### config.mk
export PLATFORM = asap7
export DESIGN_NAME = fir_filter_mac
export DESIGN_NICKNAME = d
export VERILOG_FILES = /design/src/rtl/fir_filter_mac.sv
export SDC_FILE = /design/constraint.sdc
export NUM_CORES = 1
export LEC_CHECK = 0
export BUFFER_PORTS_ARGS = -buffer_cell BUFx2_ASAP7_75t_R
export CAP_MARGIN = 30
export CORE_ASPECT_RATIO = 1.2
export CORE_UTILIZATION = 38
export CORNER = BC
export CTS_CLUSTER_SIZE = 25
export DETAILED_ROUTE_END_ITERATION = 12
export HOLD_SLACK_MARGIN = 12.0
export PLACE_DENSITY = 0.62
export SETUP_SLACK_MARGIN = 50.0
export SLEW_MARGIN = 20
export SYNTH_ARGS = -nofsm -noshare
export SYNTH_HDL_FRONTEND = slang
export SYNTH_SLANG_ARGS = --single-unit
### constraint.sdc
# times in ps, capacitances in fF
create_clock -name clk -period 1000 [get_ports clk]
set_input_delay 100 -clock clk [delete_from_list [all_inputs] [get_ports clk]]
set_output_delay 100 -clock clk [all_outputs]
set_load 1 [all_outputs]
### src/rtl/fir_filter_mac.sv
// Time-multiplexed FIR filter: one multiply-accumulate unit walks the taps for each
// accepted sample, then rounds, shifts and saturates the result into y_out.
module fir_filter_mac #(
    parameter int DATA_W = 8,
    parameter int COEF_W = 8,
    parameter int TAPS   = 8,
    parameter int OUT_W  = 16,
    parameter int SHIFT  = 0
) (
    input  logic                        clk,
    input  logic                        reset,
    input  logic signed [DATA_W-1:0]    x_in,
    input  logic                        x_valid,
    output logic                        x_ready,
    input  logic                        coef_we,
    input  logic [$clog2(TAPS)-1:0]     coef_addr,
    input  logic signed [COEF_W-1:0]    coef_data,
    output logic signed [OUT_W-1:0]     y_out,
    output logic                        y_valid,
    output logic                        sat_flag
);

    // state | meaning
    // IDLE  | waiting for a sample; coefficient writes accepted
    // MAC   | one tap per cycle, result registered on the last tap

    localparam int AW        = $clog2(TAPS);
    localparam int PW        = DATA_W + COEF_W;
    localparam int ACC_W     = DATA_W + COEF_W + $clog2(TAPS);
    localparam int RW        = ACC_W + 1;
    localparam int CW        = ((RW > OUT_W) ? RW : OUT_W) + 1;
    localparam int RND_SH    = (SHIFT > 0) ? SHIFT - 1 : 0;
    localparam int ROUND_ADD = (SHIFT > 0) ? (1 << RND_SH) : 0;

    localparam logic signed [CW-1:0] MAX_C = {{(CW-OUT_W+1){1'b0}}, {(OUT_W-1){1'b1}}};
    localparam logic signed [CW-1:0] MIN_C = {{(CW-OUT_W+1){1'b1}}, {(OUT_W-1){1'b0}}};

    typedef enum logic {IDLE, MAC} state_t;

    state_t state, state_next;
    logic   accept, mac_last, addr_ok, coef_ok;

    logic signed [DATA_W-1:0] d [TAPS];
    logic signed [COEF_W-1:0] c [TAPS];
    logic signed [ACC_W-1:0]  acc;
    logic [AW-1:0]            k;

    logic signed [PW-1:0]     prod;
    logic signed [ACC_W-1:0]  acc_sum;
    logic signed [RW-1:0]     rnd;
    logic signed [CW-1:0]     r_w;
    logic [OUT_W-1:0]         y_next;
    logic                     sat_next;

    always_ff @(posedge clk) begin
        if (reset) begin
            state <= IDLE;
        end else begin
            state <= state_next;
        end
    end

    always_comb begin
        state_next = state;
        accept     = 1'b0;
        mac_last   = 1'b0;
        x_ready    = 1'b0;
        case (state)
            IDLE: begin
                x_ready = !reset;
                if (x_valid && !reset) begin
                    accept     = 1'b1;
                    state_next = MAC;
                end
            end
            MAC: begin
                if (k == AW'(TAPS - 1)) begin
                    mac_last   = 1'b1;
                    state_next = IDLE;
                end
            end
            default: state_next = IDLE;
        endcase
    end

    // Only non-power-of-two tap counts can see an out-of-range address.
    generate
        if (TAPS == (1 << AW)) begin : g_full_addr
            assign addr_ok = 1'b1;
        end else begin : g_part_addr
            assign addr_ok = (32'(coef_addr) < 32'(TAPS));
        end
    endgenerate

    assign coef_ok = coef_we && (state == IDLE) && addr_ok;

    always_comb begin
        prod     = PW'(d[k]) * PW'(c[k]);
        acc_sum  = acc + ACC_W'(prod);
        // One guard bit so the rounding constant cannot wrap the sum.
        rnd      = (RW'(acc_sum) + RW'(ROUND_ADD)) >>> SHIFT;
        r_w      = CW'(rnd);
        y_next   = r_w[OUT_W-1:0];
        sat_next = 1'b0;
        if (r_w > MAX_C) begin
            y_next   = MAX_C[OUT_W-1:0];
            sat_next = 1'b1;
        end else if (r_w < MIN_C) begin
            y_next   = MIN_C[OUT_W-1:0];
            sat_next = 1'b1;
        end
    end

    always_ff @(posedge clk) begin
        if (reset) begin
            for (int i = 0; i < TAPS; i++) begin
                d[i] <= '0;
                c[i] <= COEF_W'(1);
            end
            acc      <= '0;
            k        <= '0;
            y_out    <= '0;
            y_valid  <= 1'b0;
            sat_flag <= 1'b0;
        end else begin
            y_valid <= 1'b0;
            if (coef_ok) begin
                c[coef_addr] <= coef_data;
            end
            if (accept) begin
                d[0] <= x_in;
                for (int i = 1; i < TAPS; i++) begin
                    d[i] <= d[i-1];
                end
                acc <= '0;
                k   <= '0;
            end else if (state == MAC) begin
                acc <= acc_sum;
                k   <= k + 1'b1;
                if (mac_last) begin
                    y_out    <= y_next;
                    sat_flag <= sat_next;
                    y_valid  <= 1'b1;
                end
            end
        end
    end

endmodule

==> flow_summary.toml, run 1 <==
[routing]
drt_wl_total_um = 3310
route.top_layer_used = "M5"
drt_iter0_markers = 207
postRouteAntennaNets = 0
drc = 0
num_vias = 11190
wl_per_cell_um = 2.176
routed-wl-m3_um = 1746
dr.pass1.iters = 3
routed_via_density = 7.354
m4_length_um = 181
routedLengthm2_um = 1340

[synth]
ys_seq_area_frac = 0.2977
yosys.area.top_type = "DFFHQNx1"
synth.area.top_cells = "DFFHQNx1 (30%), FAx1 (7.8%), OAI21x1 (7.4%)"
yosys_warnings = 1
syn_avg_cell_area_um2 = 0.1241
netlist_area_um2 = 168.5
synthArstFlopShare = 0
ys.flop_type = "DFFHQNx1"
synth_cell_types = 42
synth_top_area_frac = 0.2977
synthesis.nets = 1445
ys_ff_latch = 172
synthCells = 1358
ys_top_cells_by_count = "INVx1 (185), DFFHQNx1 (172), NAND2x1 (114), OAI21x1 (107), OA21x2 (104)"
yosysMostFrequentCell = "INVx1"

[timing]
rsz0062_at_grt = "false"
post-route-period-util = 0.9010
slew_headroom = 0.1419
fin_crit_ps = 901.0
setup_tns_ps = 0
setup_ws_ps = 98.96
setup_violations = 0
hold_violations = 0
fmax_mhz = 1110
worst_slew_pin_slew_ps = 274.6
fin_skew_ps = 25.31
drv_slew = 0

[die]
core_um2 = 440.0
die_area_um2 = 532.0
boundaryPins = 42
start_util = 0.3830
die_w_um = 21.22
row_count = 85
die_h_um = 25.07

[worst_setup_path]
cp_common_cell = "FAx1"
critPathMaxFanout = 34
cpLargestDelayFamily = "adder cells"
critPathRequiredTime_ps = 1062
crit_slowest_cell = "FAx1"
start_kind = "flip-flop"
slowest_delay_ps = 90
critPathCaptureType = "flip-flop"
cp_num_buf_inv = 4
path_class = "flip-flop to flip-flop"
arrival_ps = 963

[clocking]
root_buffer = "BUFx8"
cts_tree = "done"
cts.path.max_buffers = 2
cts_buffers = 17
cts_setup_buffers = 0
cts_sinks = 172
post_cts_resized = 0
clk_latency_ps = 76
cts_htree_levels = 4
clkTransAtPathRegs_ps = 14
cts_hold_buffers = 0

[run]
drv_cap = 0

[power]
power_mw = 1.507
leakage_nw = 124.7
ir_drop_uv = 3081
p_per_area_nw_per_um2 = 8444

[placed_design]
pre_cts_ws_ps = 99.60
routabilityCongestion = 0.5514
hpwl_um = 2378
io_buffers = 41

[hold_path]
worstHoldStart = "d[4][7]$_SDFFCE_PN0P_"
min_path_type = "flip-flop to flip-flop"

[layout]
drive_gt1_frac = 0.3368
nets = 1426
areaGrowthSynthToFinish_pct = 5.928
fillers = 2158
antenna_cells = 0

[global_route]
groute.usage.overall = 0.07773
grt_pass1_wl_um = 5360
overflow = 0
grt_max_degree = 102
grt_pass1_vias = 10390

[status]
run_status = "finished, final reports clean"
==> logic make-up after synthesis <==
kind of cell,share of synthesized area
buffers and inverters,0.09017
AOI/OAI and AO/OA,0.2612
DFF,0.2977
adders and majority gates,0.08454
xor gates and xnor gates,0.06706
and+or+nand+nor,0.1993
==> worst register-to-register path, delay by kind of cell, from the launching register on <==
kind,cells,stage delay (ps)
buf+inv,4,91
fa+ha+maj,8,333
simple gates,5,135
flops,1,69
xor+xnor,1,49
compound gates,9,208
==> flip-flops by register name (all words and copies together) (netlist names), named ones only <==
| register | count |
|---|---|
| acc | 19 |
| c | 64 |
| d | 64 |
| k | 3 |
| sat_flag | 1 |
| state | 1 |
| y_out | 16 |
| y_valid | 1 |
==> cells in the final DEF, fill, tap and decap left out, types with 46 or more instances in the layout <==
master	n
AND2x2	78
AO21x1	64
DFFHQNx1	171
FAx1	64
INVx1	185
NAND2x1	113
OA211x2	82
OA21x2	104
OAI21x1	107
OR3x1	103
XNOR2x2	46
==> through the flow <==
| step | instances | utilization | hold slack, ps | area [µm²] |
|---|---|---|---|---|
| 2_1_floorplan | 1358 | - | 35.69 | 168.5 |
| 3_3_place_gp | 1490 | 0.3872 | 36.64 | 170.3 |
| 3_5_place_dp | 1490 | 0.3872 | 36.61 | 170.3 |
| 4_1_cts | 1521 | 0.4057 | 32.95 | 178.5 |
| 5_1_grt | 1521 | 0.4057 | 32.18 | 178.5 |
| 6_report | 1521 | 0.4057 | 28.20 | 178.5 |
==> layout make-up <==
type | instances | area, µm² | area share
clock buffers | 21 | 6.648 | 0.03725
repair buffers | 51 | 3.922 | 0.02198
flip-flops and latches | 172 | 50.17 | 0.2811
multi-input cells | 912 | 103.2 | 0.5782
well taps | 170 | 4.957 | 0.02778
clock inverters | 10 | 1.487 | 0.008333
inverters | 185 | 8.092 | 0.04534
==> where the power goes <==
part	internal, mW	switching, mW
sequential	0.281	0.0133
clock	0.206	0.126
combinational	0.427	0.454
total	0.914	0.593
==> routing by layer <==
| layer | up-vias | GRT usage |
|---|---|---|
| M7 | - | 0 |
| M6 | 0 | 0 |
| M5 | 0 | 0.01479 |
| M4 | 31 | 0.01264 |
| M3 | 420 | 0.1683 |
| M2 | 6422 | 0.1787 |
| M1 | 4313 | - |
==> worst paths after layout <==
kind / endpoint / slack (ps) / cells past startpoint
min reg2reg: d[5][7]$_SDFFCE_PN0P_ / 28 / 1
min: d[5][7]$_SDFFCE_PN0P_ / 28 / 1
max reg2reg: y_out[13]$_SDFFE_PP0P_ / 99 / 27
max: y_out[13]$_SDFFE_PP0P_ / 99 / 27
Power figures use the tool's default switching activity.
==> run 2: changes to the inputs <==
--- a/config.mk
+++ b/config.mk
@@ -13,9 +13,7 @@
 export CTS_CLUSTER_SIZE = 25
 export DETAILED_ROUTE_END_ITERATION = 12
 export HOLD_SLACK_MARGIN = 12.0
-export PLACE_DENSITY = 0.62
 export SETUP_SLACK_MARGIN = 50.0
-export SLEW_MARGIN = 20
 export SYNTH_ARGS = -nofsm -noshare
 export SYNTH_HDL_FRONTEND = slang
 export SYNTH_SLANG_ARGS = --single-unit
==> flow_summary.toml, run 2 (synthesized netlist as in run 1, its figures left out) <==
[power]
power_mw = 1.515
swShare = 0.3897
p_int_mw = 0.9246
power_frac_seq = 0.194
leakage_nw = 125.0
pwr-share-clk = 0.223
ir_drop_uv = 2771
switching_power_mw = 0.5905
p_per_area_nw_per_um2 = 8478
power_frac_comb = 0.583

[worst_setup_path]
critPathMaxFanout = 26
slowest_delay_ps = 85
critPathRequiredTime_ps = 1061
arrival_ps = 951
cpLargestDelayFamily = "adder cells"
cp_num_buf_inv = 4
cp_common_cell = "FAx1"
path_class = "flip-flop to flip-flop"
critPathCaptureType = "flip-flop"
start_kind = "flip-flop"
crit_slowest_cell = "FAx1"

[global_route]
grt_pass1_vias = 10220
groute.usage.overall = 0.07882
grt_max_degree = 58
overflow = 0
grt_pass1_wl_um = 5335

[layout]
drive_gt1_frac = 0.3363
finish.utilization = 0.4062
layout_commonest_cell = "INVx1"
areaGrowthSynthToFinish_pct = 6.075
final_cells = 1520
nets = 1425
antenna_cells = 0
reg_top3 = "c: 64 flops, d: 64 flops, acc: 19 flops"
fillers = 2161
multi_input_area_um2 = 103.2
seq_area_um2 = 50.17
layout_common_cells = "INVx1 (185), DFFHQNx1 (171), NAND2x1 (113)"

[timing]
slew_headroom = 0.3961
setup_violations = 0
fin_skew_ps = 15.19
fmax_mhz = 1124
post-route-period-util = 0.8895
setup_tns_ps = 0
rsz0062_at_grt = "false"
drv_slew = 0
fin_crit_ps = 889.5
worst_slew_pin_slew_ps = 193.3
hold_violations = 0

[placed_design]
hpwl_um = 2441
routabilityCongestion = 0.5585
place_inst = 1489
io_buffers = 41

[clocking]
cts_sinks = 172
cts_tree = "done"
cts_htree_levels = 4
cts_buffers = 17
cts_hold_buffers = 0
post_cts_resized = 0
cts_setup_buffers = 0
root_buffer = "BUFx8"
clkTransAtPathRegs_ps = 12
cts.path.max_buffers = 2
clk_latency_ps = 69

[routing]
routed_via_density = 7.368
num_vias = 11200
drc = 0
drt_iter0_markers = 222
wl_per_cell_um = 2.218
postRouteAntennaNets = 0
drt_wl_total_um = 3372
dr.pass1.iters = 4

[die]
die_h_um = 25.07
row_count = 85
start_util = 0.3830
die_area_um2 = 532.0
boundaryPins = 42
core_um2 = 440.0
die_w_um = 21.22

[run]
drv_cap = 0

[hold_path]
min_path_type = "flip-flop to flip-flop"

[status]
run_status = "finished, final reports clean"
-- run 2: cell count changes in the layout (fill, tap and decap cells not counted), sizes merged --
| cell | change |
|---|---|
| BUF | +3 |
| INV | -4 |
-- run 2: path summary, 6_finish.rpt --
path / start / to / slack [ps] / cells after the start
max: flip-flop / y_out[12]$_SDFFE_PP0P_ / 111 / 26
min: d[1][2]$_SDFFCE_PN0P_ / d[2][2]$_SDFFCE_PN0P_ / 33 / 1
max reg2reg: flip-flop / y_out[12]$_SDFFE_PP0P_ / 111 / 26
min reg2reg: d[1][2]$_SDFFCE_PN0P_ / d[2][2]$_SDFFCE_PN0P_ / 33 / 1
-- run 2: power by group through the flow --
stage	Combinational (mW)	Sequential, mW	Clock (mW)
floorplan	0.819	0.299	0
global placement	0.880	0.303	0
detailed placement	0.884	0.302	0
CTS	0.886	0.295	0.341
global route	0.921	0.295	0.350
finish	0.883	0.295	0.338
-- run 2: cell type report --
cell class,count,area share
Multi-Input combinational cell,912,0.5774
Timing Repair Buffer,50,0.02178
Sequential cell,172,0.2807
Inverter,185,0.04528
Clock buffer,25,0.04087
Tap cell,170,0.02774
Clock inverter,6,0.006200
-- run 2: metrics by stage --
stage	area [µm²]	worst slack [ps]	hold slack (ps)
floorplan	168.5	155.4	35.69
global placement	170.3	122.8	36.38
detailed placement	170.3	111.1	36.88
CTS	178.7	113.4	32.50
global route	178.7	71.27	34.97
finish	178.7	110.5	33.17
-- run 2: metal layers --
metal  global-route usage  vias to the layer above  wire [µm]
M2                 0.1773                     6397       1366
M1                      -                     4312          -
M4                0.01489                       39        186
M6                      0                        0          0
M7                      0                        -          0
M5                0.01740                        0         57
M3                 0.1705                      452       1761
